`src/rtl/async_fifo_wr_side_if.sv`:
```
// Write-side FIFO bus: client request/clear and read-domain Gray pointer in; memory write port and status out.
// slave = write controller, master = the client/memory/read-side environment that drives it.
interface async_fifo_wr_side_if #(
    parameter int ADDR_WIDTH = 3
);
    logic                  w_request_in;
    logic                  w_overflow_clr_in;
    logic [ADDR_WIDTH:0]   r_gptr_in;
    logic                  w_en_out;
    logic [ADDR_WIDTH-1:0] w_addr_out;
    logic [ADDR_WIDTH:0]   w_gptr_out;
    logic                  w_full_out;
    logic                  w_almost_full_out;
    logic [ADDR_WIDTH:0]   w_level_out;
    logic                  w_overflow_out;

    modport slave (
        input  w_request_in, w_overflow_clr_in, r_gptr_in,
        output w_en_out, w_addr_out, w_gptr_out, w_full_out,
               w_almost_full_out, w_level_out, w_overflow_out
    );

    modport master (
        output w_request_in, w_overflow_clr_in, r_gptr_in,
        input  w_en_out, w_addr_out, w_gptr_out, w_full_out,
               w_almost_full_out, w_level_out, w_overflow_out
    );
endinterface

```
`src/rtl/async_fifo_wr_side.sv`:
```
// Write-domain controller of an async FIFO: pointers, read-pointer synchroniser, full/level/overflow status.
// Write commits on the edge where w_en_out=1 and status reflects it right after; requests while full are dropped and flagged.
module async_fifo_wr_side #(
    parameter int ADDR_WIDTH   = 3,
    parameter int SYNC_STAGES  = 2,
    parameter int AF_THRESHOLD = 6
) (
    input  logic                  w_clk_in,
    input  logic                  w_reset_n_in,
    async_fifo_wr_side_if.slave   bus
);
    localparam int PW = ADDR_WIDTH + 1;
    // Inverting the top two Gray bits of the read pointer gives the write pointer one lap ahead.
    localparam logic [PW-1:0] FULL_MASK = PW'(3) << (PW - 2);

    logic [PW-1:0] wbin_q, wbin_d;
    logic [PW-1:0] wgray_q, wgray_d;
    logic [PW-1:0] sync_q [SYNC_STAGES];
    logic [PW-1:0] sync_d [SYNC_STAGES];
    logic          ovf_q, ovf_d;

    logic [PW-1:0] rg_s;
    logic [PW-1:0] rbin_s;
    logic [PW-1:0] level;
    logic [PW-1:0] wbin_inc;
    logic          full;
    logic          w_en;

    function automatic logic [PW-1:0] gray2bin(input logic [PW-1:0] g);
        logic [PW-1:0] b;
        b[PW-1] = g[PW-1];
        for (int i = PW - 2; i >= 0; i--) begin
            b[i] = b[i+1] ^ g[i];
        end
        return b;
    endfunction

    function automatic logic [PW-1:0] bin2gray(input logic [PW-1:0] b);
        return b ^ (b >> 1);
    endfunction

    always_comb begin
        rg_s     = sync_q[SYNC_STAGES-1];
        rbin_s   = gray2bin(rg_s);
        level    = wbin_q - rbin_s;
        full     = (wgray_q == (rg_s ^ FULL_MASK));
        w_en     = bus.w_request_in & ~full & w_reset_n_in;
        wbin_inc = wbin_q + PW'(1);

        wbin_d  = wbin_q;
        wgray_d = wgray_q;
        if (w_en) begin
            wbin_d  = wbin_inc;
            wgray_d = bin2gray(wbin_inc);
        end

        sync_d[0] = bus.r_gptr_in;
        for (int i = 1; i < SYNC_STAGES; i++) begin
            sync_d[i] = sync_q[i-1];
        end

        // A dropped request on the same edge as a clear keeps the flag set.
        ovf_d = ovf_q;
        if (bus.w_request_in && full) begin
            ovf_d = 1'b1;
        end else if (bus.w_overflow_clr_in) begin
            ovf_d = 1'b0;
        end
    end

    always_ff @(posedge w_clk_in or negedge w_reset_n_in) begin
        if (!w_reset_n_in) begin
            wbin_q  <= '0;
            wgray_q <= '0;
            ovf_q   <= 1'b0;
            for (int i = 0; i < SYNC_STAGES; i++) begin
                sync_q[i] <= '0;
            end
        end else begin
            wbin_q  <= wbin_d;
            wgray_q <= wgray_d;
            ovf_q   <= ovf_d;
            for (int i = 0; i < SYNC_STAGES; i++) begin
                sync_q[i] <= sync_d[i];
            end
        end
    end

    assign bus.w_en_out          = w_en;
    assign bus.w_addr_out        = wbin_q[ADDR_WIDTH-1:0];
    assign bus.w_gptr_out        = wgray_q;
    assign bus.w_full_out        = full;
    assign bus.w_almost_full_out = (32'(level) >= AF_THRESHOLD);
    assign bus.w_level_out       = level;
    assign bus.w_overflow_out    = ovf_q;
endmodule

```
`src/flat_wrapper.sv`:
```
// flat-port wrapper written by rule: the top's interface ports become plain ports
module async_fifo_wr_side_flat 
#(
    parameter int ADDR_WIDTH   = 3,
    parameter int SYNC_STAGES  = 2,
    parameter int AF_THRESHOLD = 6
)
  (w_clk_in, w_reset_n_in, bus_w_request_in, bus_w_overflow_clr_in, bus_r_gptr_in, bus_w_en_out, bus_w_addr_out, bus_w_gptr_out, bus_w_full_out, bus_w_almost_full_out, bus_w_level_out, bus_w_overflow_out);
  async_fifo_wr_side_if #(.ADDR_WIDTH(ADDR_WIDTH)) bus_i ();
  input  logic w_clk_in;
  input  logic w_reset_n_in;
  input wire logic [$bits(bus_i.w_request_in)-1:0] bus_w_request_in;
  input wire logic [$bits(bus_i.w_overflow_clr_in)-1:0] bus_w_overflow_clr_in;
  input wire logic [$bits(bus_i.r_gptr_in)-1:0] bus_r_gptr_in;
  output wire logic [$bits(bus_i.w_en_out)-1:0] bus_w_en_out;
  output wire logic [$bits(bus_i.w_addr_out)-1:0] bus_w_addr_out;
  output wire logic [$bits(bus_i.w_gptr_out)-1:0] bus_w_gptr_out;
  output wire logic [$bits(bus_i.w_full_out)-1:0] bus_w_full_out;
  output wire logic [$bits(bus_i.w_almost_full_out)-1:0] bus_w_almost_full_out;
  output wire logic [$bits(bus_i.w_level_out)-1:0] bus_w_level_out;
  output wire logic [$bits(bus_i.w_overflow_out)-1:0] bus_w_overflow_out;
  assign bus_i.w_request_in = bus_w_request_in;
  assign bus_i.w_overflow_clr_in = bus_w_overflow_clr_in;
  assign bus_i.r_gptr_in = bus_r_gptr_in;
  assign bus_w_en_out = bus_i.w_en_out;
  assign bus_w_addr_out = bus_i.w_addr_out;
  assign bus_w_gptr_out = bus_i.w_gptr_out;
  assign bus_w_full_out = bus_i.w_full_out;
  assign bus_w_almost_full_out = bus_i.w_almost_full_out;
  assign bus_w_level_out = bus_i.w_level_out;
  assign bus_w_overflow_out = bus_i.w_overflow_out;
  async_fifo_wr_side #(.ADDR_WIDTH(ADDR_WIDTH), .SYNC_STAGES(SYNC_STAGES), .AF_THRESHOLD(AF_THRESHOLD)) u_core (.w_clk_in(w_clk_in), .w_reset_n_in(w_reset_n_in), .bus(bus_i));
endmodule
```
`config.mk`:
```
export PLATFORM = asap7
export DESIGN_NAME = async_fifo_wr_side_flat
export DESIGN_NICKNAME = d
export VERILOG_FILES = /design/src/rtl/async_fifo_wr_side_if.sv /design/src/rtl/async_fifo_wr_side.sv /design/src/flat_wrapper.sv
export SDC_FILE = /design/constraint.sdc
export NUM_CORES = 1
export LEC_CHECK = 0
export ABC_AREA = 0
export BUFFER_PORTS_ARGS = -buffer_cell BUFx3_ASAP7_75t_R
export CORE_UTILIZATION = 58
export CORNER = BC
export DETAILED_ROUTE_END_ITERATION = 7
export GPL_TIMING_DRIVEN = 0
export PLACE_DENSITY = 0.85
export SYNTH_ARGS = -nofsm -noshare
export SYNTH_HDL_FRONTEND = slang
export SYNTH_SLANG_ARGS = --single-unit
export TNS_END_PERCENT = 100
```
`constraint.sdc`:
```
# times in ps, capacitances in fF
create_clock -name w_clk_in -period 728 [get_ports w_clk_in]
set_input_delay 145.6 -clock w_clk_in [delete_from_list [all_inputs] [get_ports w_clk_in]]
set_output_delay 145.6 -clock w_clk_in [all_outputs]
set_load 2 [all_outputs]
```
==> impl_results.rst, run 1 <==
.. list-table::
   :header-rows: 1

   * - Metric
     - Value
   * - Final worst clock skew
     - 2.29 ps
   * - Clock Latency Late Sink
     - 32 ps
   * - Worst slack after detailed placement
     - 312 ps
   * - Final HPWL DP
     - 178 µm
   * - Maximum frequency from static timing analysis
     - 2200 MHz
   * - Final TNS setup
     - 0 ps
   * - Global-route wire length before repair
     - 362 µm
   * - Period utilisation layout
     - 0.624
   * - Diodes inserted
     - 0
   * - Max Cap Violations
     - 0
   * - Main synth FF type
     - DFFASRHQNx1
   * - Post-synthesis async set-or-reset flop share
     - 1.00
   * - Source of the critical timing path
     - u_core.rg_s[3]$_DFF_PN0_
   * - Hold wc startpoint
     - u_core.sync_d[2]$_DFF_PN0_
   * - Drt wl/cell
     - 1.35 µm
   * - Final number of setup-violating endpoints
     - 0
   * - GRT Total Usage
     - 0.0642
   * - Die outline width
     - 6.83 µm
   * - Final global-route overflow total
     - 0
   * - Synthesized-area fraction occupied by adder cells
     - 0.0151
   * - Switching share of power
     - 0.379
   * - Clock transition at the registers of the reported paths
     - 20 ps
   * - Start-to-end type of the worst setup path
     - flip-flop to primary output
   * - Via count of the first global-routing pass
     - 881
   * - Xor/xnor share of the synthesized area
     - 0.193
   * - Final routed DRC violation total
     - 0
   * - Result of the run
     - completed
   * - Power dissipated by switching net loads
     - 0.0752 mW
   * - Internal power component
     - 0.123 mW
   * - Vias per Instance
     - 5.36
   * - Peak supply drop
     - 4100 µV
   * - Area fraction in compound gates after synthesis
     - 0.153
   * - R2R Path Start
     - u_core.rg_s[3]$_DFF_PN0_
   * - Total Routed Length
     - 218 µm
   * - Area Growth Syn to Fin
     - 28.0%
   * - Buffers added on ports
     - 22
   * - Post-synthesis instance total
     - 87
   * - Transition time of the tightest slew-check pin
     - 43.4 ps
   * - Final critical path time including I/O delays and setup
     - 454 ps
   * - Utilization after layout
     - 0.786
   * - Number of search-and-repair iterations in the first detailed-routing pass
     - 3
   * - Die height
     - 6.83 µm
   * - Final critical-path setup slack
     - 274 ps
   * - Final Hold Violating Endpoints
     - 0
   * - Worst max-slew margin expressed relative to the limit
     - 0.864
   * - Layout net count
     - 138
   * - Number of max-slew violations in the final report
     - 0
   * - Clock H-tree levels
     - 1
   * - Fraction of final layout cells sized beyond drive strength 1
     - 0.457
   * - Max Buffers Root-to-Sink
     - 2
   * - Endpoint kind of the worst setup timing path
     - primary output
   * - Hold crit path type
     - flip-flop to flip-flop
   * - Setup repair after global routing missed its margin
     - no
   * - Number of clock sinks seen by CTS
     - 16
   * - Layout filler cell count
     - 107
   * - Simple-gate share of the synthesized area
     - 0.109
   * - Average size of a mapped cell
     - 0.156 µm²
   * - Weighted congestion reported at the end of routability-driven placement
     - 0.499
   * - Proportion of power drawn by flip-flops and latches
     - 0.237
   * - Largest net degree at the start of global routing
     - 18
   * - TritonCTS clock tree
     - done
   * - Part of the power in combinational logic
     - 0.686
   * - Unique masters post-synth
     - 28
   * - Cell area after synthesis
     - 13.5 µm²
   * - Buffer type at the clock tree root
     - BUFx2
   * - Overall die area
     - 46.7 µm²
   * - Count of synthesis-stage warnings from yosys
     - 1
   * - Initial standard-cell utilization of the core
     - 0.614
   * - Leakage component of the power
     - 9.01 nW
   * - Via count of the routed design
     - 863
   * - Floorplan core area
     - 22.1 µm²
   * - Maximum fanout along the worst path
     - 5
   * - Critical Path Source Type
     - flip-flop
   * - Rows
     - 17
   * - Critical path data arrival time
     - 308 ps
   * - Residual antenna-violating net count after detailed routing
     - 0
   * - Largest family of logic cells by synthesized area
     - XOR/XNOR gates
   * - TritonCTS Buffers
     - 3
   * - Total of cells resized after clock tree synthesis
     - 0
   * - Hold buffer count at CTS
     - 0
   * - Synth Register Bits
     - 16
   * - Sequential share of the synthesized area
     - 0.448
   * - Number of DRC markers after the initial detailed-route iteration
     - 5
   * - Clock network fraction of design power
     - 0.078
   * - IO Pins
     - 23
   * - Critical Path RT
     - 582 ps
   * - Power per cell area
     - 11500 nW/µm²
   * - Post-CTS Repair Setup Buffers
     - 0
## cell usage after synthesis, types with 2 or more instances
master       count  area (µm²)
OR3x1            2       0.175
OR4x1            2       0.204
AO21x1           3       0.262
XNOR2x1          3       0.525
OA211x2          2       0.233
XNOR2x2         10        1.60
XOR2x2           3       0.481
DFFASRHQNx1     16        6.07
OA21x2           7       0.714
OR2x2            2       0.175
BUFx3            2       0.175
INVx1           16       0.700
AND2x2           2       0.175
AND3x1           2       0.175
AOI211x1         2       0.350
## registers in the layout, summed over array words and instances (netlist names)
| register | count |
|---|---|
| u_core.wbin_q | 3 |
| u_core.rg_s | 4 |
| u_core.sync_d | 4 |
| u_core.bus.w_overflow_out | 1 |
| u_core.bus.w_gptr_out | 4 |
## placed cells by master, fill, tap and decap left out, types with 2 or more instances in the layout
cell type | synthesis | routed
OR3x1 | 2 | 2
OA211x2 | 2 | 2
AO21x1 | 3 | 3
AOI211x1 | 2 | 2
XNOR2x1 | 3 | 3
AND3x1 | 2 | 2
AND2x2 | 2 | 2
BUFx2 | 1 | 4
BUFx3 | 2 | 24
OR4x1 | 2 | 2
OR2x2 | 2 | 2
OA21x2 | 7 | 7
TIEHIx1 | 1 | 16
XNOR2x2 | 10 | 10
INVx1 | 16 | 16
DFFASRHQNx1 | 16 | 16
XOR2x2 | 3 | 3
## final timing paths
kind                                                         to  slack [ps]  cells after the start
setup / recovery                          bus_w_almost_full_out         274                     10
setup reg to reg                   u_core.wbin_q[2]$_DFFE_PN0P_         527                      5
min in group asynchronous            u_core.sync_d[0]$_DFF_PN0_         113                      1
hold / removal                         u_core.rg_s[2]$_DFF_PN0_          31                      1
hold reg to reg                        u_core.rg_s[2]$_DFF_PN0_          31                      1
max in group asynchronous  u_core.bus.w_gptr_out[2]$_DFFE_PN0P_         603                      1
## worst max-delay path, cell delays in order (launching register included)
cell	delay [ps]
DFFASRHQNx1	54
XNOR2x2	35
XNOR2x2	26
XNOR2x2	28
NAND2x1	11
FAx1	16
XNOR2x2	24
XNOR2x2	25
AO221x1	22
OR3x1	20
BUFx3	14
## logic make-up after synthesis
| kind of cell | count (synthesis) |
|---|---|
| XOR/XNOR | 16 |
| AO/OA/AOI/OAI | 18 |
| AND/OR/NAND/NOR | 14 |
| adder cells (fa/ha/maj) | 1 |
| other | 1 |
| flip-flops | 16 |
| buffers and inverters | 21 |
## routing by layer
| metal | routed length [µm] | GRT usage |
|---|---|---|
| M7 | 0 | 0 |
| M2 | 65 | 0.116 |
| M3 | 117 | 0.136 |
| M6 | 0 | 0 |
| M5 | 13 | 0.0322 |
| M4 | 22 | 0.0305 |
## cell type report
class                           instances  area [µm²]  area share
Multi-Input combinational cell         49        6.36       0.367
Buffer                                  3       0.248      0.0143
Sequential cell                        16        6.07       0.350
Clock buffer                            3       0.219      0.0126
Tap cell                               34       0.991      0.0572
Timing Repair Buffer                   22        1.92       0.111
Tie cell                               16       0.700      0.0404
Inverter                               18       0.831      0.0479
## stage by stage
stage	hold WS (ps)	total power, mW	cell area (µm²)	instances
floorplan	30.8	0.147	14.2	102
global placement	30.9	0.183	17.1	158
detailed placement	31.3	0.185	17.1	158
CTS	31.2	0.199	17.3	161
global route	31.8	0.205	17.3	161
finish	31.2	0.199	17.3	161
## power groups by stage
stage	registers (mW)	logic, mW	clock network [mW]
after floorplan	0.0472	0.0994	0
after global placement	0.0476	0.135	0
after detailed placement	0.0479	0.137	0
after CTS	0.0471	0.137	0.0152
after global routing	0.0474	0.141	0.0160
final	0.0470	0.136	0.0154
(Power assumes the default switching activity.)
==> inputs of run 2 (changes only) <==
Settings changed: CORE_UTILIZATION 58 to 54, PLACE_DENSITY 0.85 to 0.8.
Clock period 728 ps to 470 ps, I/O delays scaled along.
==> run 2 against run 1 <==
Compared with the run above:
- die area grew 5.2%
- routed wire length shrank 8.7%
- cell count grew 1.9%
- register-to-register slack lost 250 ps
- first-iteration DRC count grew to 3.2 times the previous value
- utilization shrank 5.8 points
- via count shrank 2.8%
- clock power grew 120%
- worst hold slack lost 1.4 ps
- critical endpoint unchanged
- combinational power grew 54%
- global-route usage shrank 0.73 points
==> impl_results.rst, run 2 (same netlist as run 1, synthesis figures left out) <==
.. list-table::
   :header-rows: 1

   * - Metric
     - Value
   * - Result of the run
     - completed (unchanged)
   * - Final HPWL DP
     - 166 µm (was 178 µm)
   * - Initial standard-cell utilization of the core
     - 0.561 (was 0.614)
   * - Hold buffer count at CTS
     - 0 (unchanged)
   * - Clock transition at the registers of the reported paths
     - 20 ps (about the same)
   * - Layout filler cell count
     - 124 (was 107)
   * - Number of max-slew violations in the final report
     - 0 (unchanged)
   * - Power per cell area
     - 18000 nW/µm² (was 11500 nW/µm²)
   * - Final global-route overflow total
     - 0 (unchanged)
   * - Post-CTS Repair Setup Buffers
     - 0 (unchanged)
   * - Number of search-and-repair iterations in the first detailed-routing pass
     - 2 (was 3)
   * - Placed Instance Area
     - 17.2 µm² (was 17.1 µm²)
   * - Max Buffers Root-to-Sink
     - 2 (unchanged)
   * - GRT Total Usage
     - 0.0569 (was 0.0642)
   * - Final cell count without fillers
     - 164 (was 161)
   * - Final TNS setup
     - 0 ps (unchanged)
   * - Die height
     - 7.01 µm (was 6.83 µm)
   * - Hold wc startpoint
     - u_core.sync_d[2]$_DFF_PN0_ (unchanged)
   * - Diodes inserted
     - 0 (unchanged)
   * - Overall die area
     - 49.1 µm² (was 46.7 µm²)
   * - Leakage component of the power
     - 9.16 nW (was 9.01 nW)
   * - Final routed DRC violation total
     - 0 (unchanged)
   * - Layout net count
     - 138 (unchanged)
   * - Weighted congestion reported at the end of routability-driven placement
     - 0.468 (was 0.499)
   * - Global-route wire length before repair
     - 353 µm (was 362 µm)
   * - Worst setup slack for register-to-register paths
     - 273 ps (was 527 ps)
   * - Maximum cell stage delay along the critical path
     - 54 ps (about the same)
   * - Buffers and inverters on the worst path
     - 1 (unchanged)
   * - Most frequent CP cell
     - XNOR2x2 (unchanged)
   * - Clock H-tree levels
     - 1 (unchanged)
   * - Number of clock sinks seen by CTS
     - 16 (unchanged)
   * - Transition time of the tightest slew-check pin
     - 42.1 ps (was 43.4 ps)
   * - Number of DRC markers after the initial detailed-route iteration
     - 16 (was 5)
   * - Hold crit path type
     - flip-flop to flip-flop (unchanged)
   * - Die outline width
     - 7.01 µm (was 6.83 µm)
   * - IO Pins
     - 23 (unchanged)
   * - Commonest cells after routing, fill and taps aside
     - BUFx3, INVx1, DFFASRHQNx1, TIEHIx1, XNOR2x2 (unchanged)
   * - Vias per Instance
     - 5.12 (was 5.36)
   * - Peak supply drop
     - 6000 µV (was 4100 µV)
   * - Critical path data arrival time
     - 308 ps (about the same)
   * - Final number of setup-violating endpoints
     - 0 (unchanged)
   * - Floorplan core area
     - 24.1 µm² (was 22.1 µm²)
   * - R2R Path Start
     - u_core.rg_s[3]$_DFF_PN0_ (unchanged)
   * - Rows
     - 18 (was 17)
   * - Residual antenna-violating net count after detailed routing
     - 0 (unchanged)
   * - Start-to-end type of the worst setup path
     - flip-flop to primary output (unchanged)
   * - Total of cells resized after clock tree synthesis
     - 0 (unchanged)
   * - Final critical path time including I/O delays and setup
     - 402 ps
   * - Area Growth Syn to Fin
     - 29.7% (was 28.0%)
   * - Post-layout power
     - 0.316 mW (was 0.199 mW)
   * - Number of instances in the placed design
     - 160 (was 158)
   * - Total Routed Length
     - 199 µm (was 218 µm)
   * - Maximum frequency from static timing analysis
     - 2490 MHz
   * - Period utilisation layout
     - 0.855
   * - Post-Layout Inst Area
     - 17.6 µm² (was 17.3 µm²)
   * - Maximum fanout along the worst path
     - 5 (unchanged)
   * - Fraction of final layout cells sized beyond drive strength 1
     - 0.461 (was 0.457)
   * - Endpoint kind of the worst setup timing path
     - primary output (unchanged)
   * - Max stage delay cell, worst path
     - DFFASRHQNx1 (unchanged)
   * - Kind of cell adding the most delay to the critical path
     - XOR/XNOR gates (unchanged)
   * - Min-Delay Path Depth
     - 1 (unchanged)
   * - Largest net degree at the start of global routing
     - 18 (unchanged)
   * - Final Hold Violating Endpoints
     - 0 (unchanged)
   * - Final worst clock skew
     - 2.54 ps (was 2.29 ps)
   * - Source of the critical timing path
     - u_core.rg_s[3]$_DFF_PN0_ (unchanged)
   * - Buffers added on ports
     - 22 (unchanged)
   * - Via count of the first global-routing pass
     - 860 (was 881)
   * - Cell count along the critical path
     - 10 (unchanged)
   * - Final worst hold slack
     - 29.8 ps (was 31.2 ps)
   * - Setup repair after global routing missed its margin
     - no (unchanged)
   * - Depth of the worst register-to-register path
     - 5 (unchanged)
   * - Critical Path Source Type
     - flip-flop (unchanged)
   * - Leading cell type in the layout, fill and taps excluded
     - BUFx3 (unchanged)
   * - Critical path cell sequence
     - XNOR2x2, XNOR2x2, XNOR2x2, NAND2x1, FAx1, XNOR2x2, XNOR2x2, AO221x1, OR3x1, BUFx3 (unchanged)
   * - Clock Latency Late Sink
     - 32 ps (about the same)
   * - Via count of the routed design
     - 839 (was 863)
   * - Worst max-slew margin expressed relative to the limit
     - 0.868 (was 0.864)
   * - Buffer type at the clock tree root
     - BUFx2 (unchanged)
   * - TritonCTS Buffers
     - 3 (unchanged)
   * - Max Cap Violations
     - 0 (unchanged)
   * - TritonCTS clock tree
     - done (unchanged)
   * - Critical Path RT
     - 376 ps (was 582 ps)
   * - Drt wl/cell
     - 1.21 µm (was 1.35 µm)
## run 2: changes by cell type in the layout (fill, tap and decap cells not counted)
cell and delta:
BUFx8 +1
## run 2: worst register-to-register path: cells and delay by family, from the launching register on
kind	cells	stage delay, ps
AND/OR/NAND/NOR	3	87
flip-flops	1	54
XOR/XNOR	2	43
## run 2: cell type report
class,instances,area (µm²),share of cell area
repair buffers,22,1.92,0.110
multi-input cells,49,6.36,0.362
inverters,18,0.831,0.0473
tie cells,16,0.700,0.0398
flip-flops and latches,16,6.07,0.345
clock buffers,4,0.394,0.0224
well taps,36,1.05,0.0598
plain buffers,3,0.248,0.0141
## run 2: path summary, 6_finish.rpt
check	to
min in group asynchronous	u_core.bus.w_overflow_out$_DFFE_PN0P_
worst min register to register	u_core.rg_s[2]$_DFF_PN0_
worst min-delay path	u_core.rg_s[2]$_DFF_PN0_
worst max-delay path	bus_w_almost_full_out
worst max register to register	u_core.wbin_q[2]$_DFFE_PN0P_
max in group asynchronous	u_core.bus.w_gptr_out[1]$_DFFE_PN0P_
## run 2: per-layer routing
metal / GRT usage / wire length (µm) / vias to the layer above
M7: 0 / 0 / -
M6: 0 / 0 / 0
M5: 0.0362 / 12 / 0
M4: 0.0236 / 18 / 15
M3: 0.119 / 102 / 49
M2: 0.101 / 66 / 443
M1: - / - / 332
## run 2: per-stage QoR
stage	util	setup slack [ps]
after floorplan	-	118
after global placement	0.711	107
after detailed placement	0.711	105
after CTS	0.728	67.2
after global routing	0.728	58.2
final	0.728	68.3
## run 2: power breakdown
group          total, mW  internal (mW)  switching (mW)
registers         0.0723         0.0647         0.00758
clock network     0.0340         0.0182          0.0158
logic              0.209          0.118          0.0918
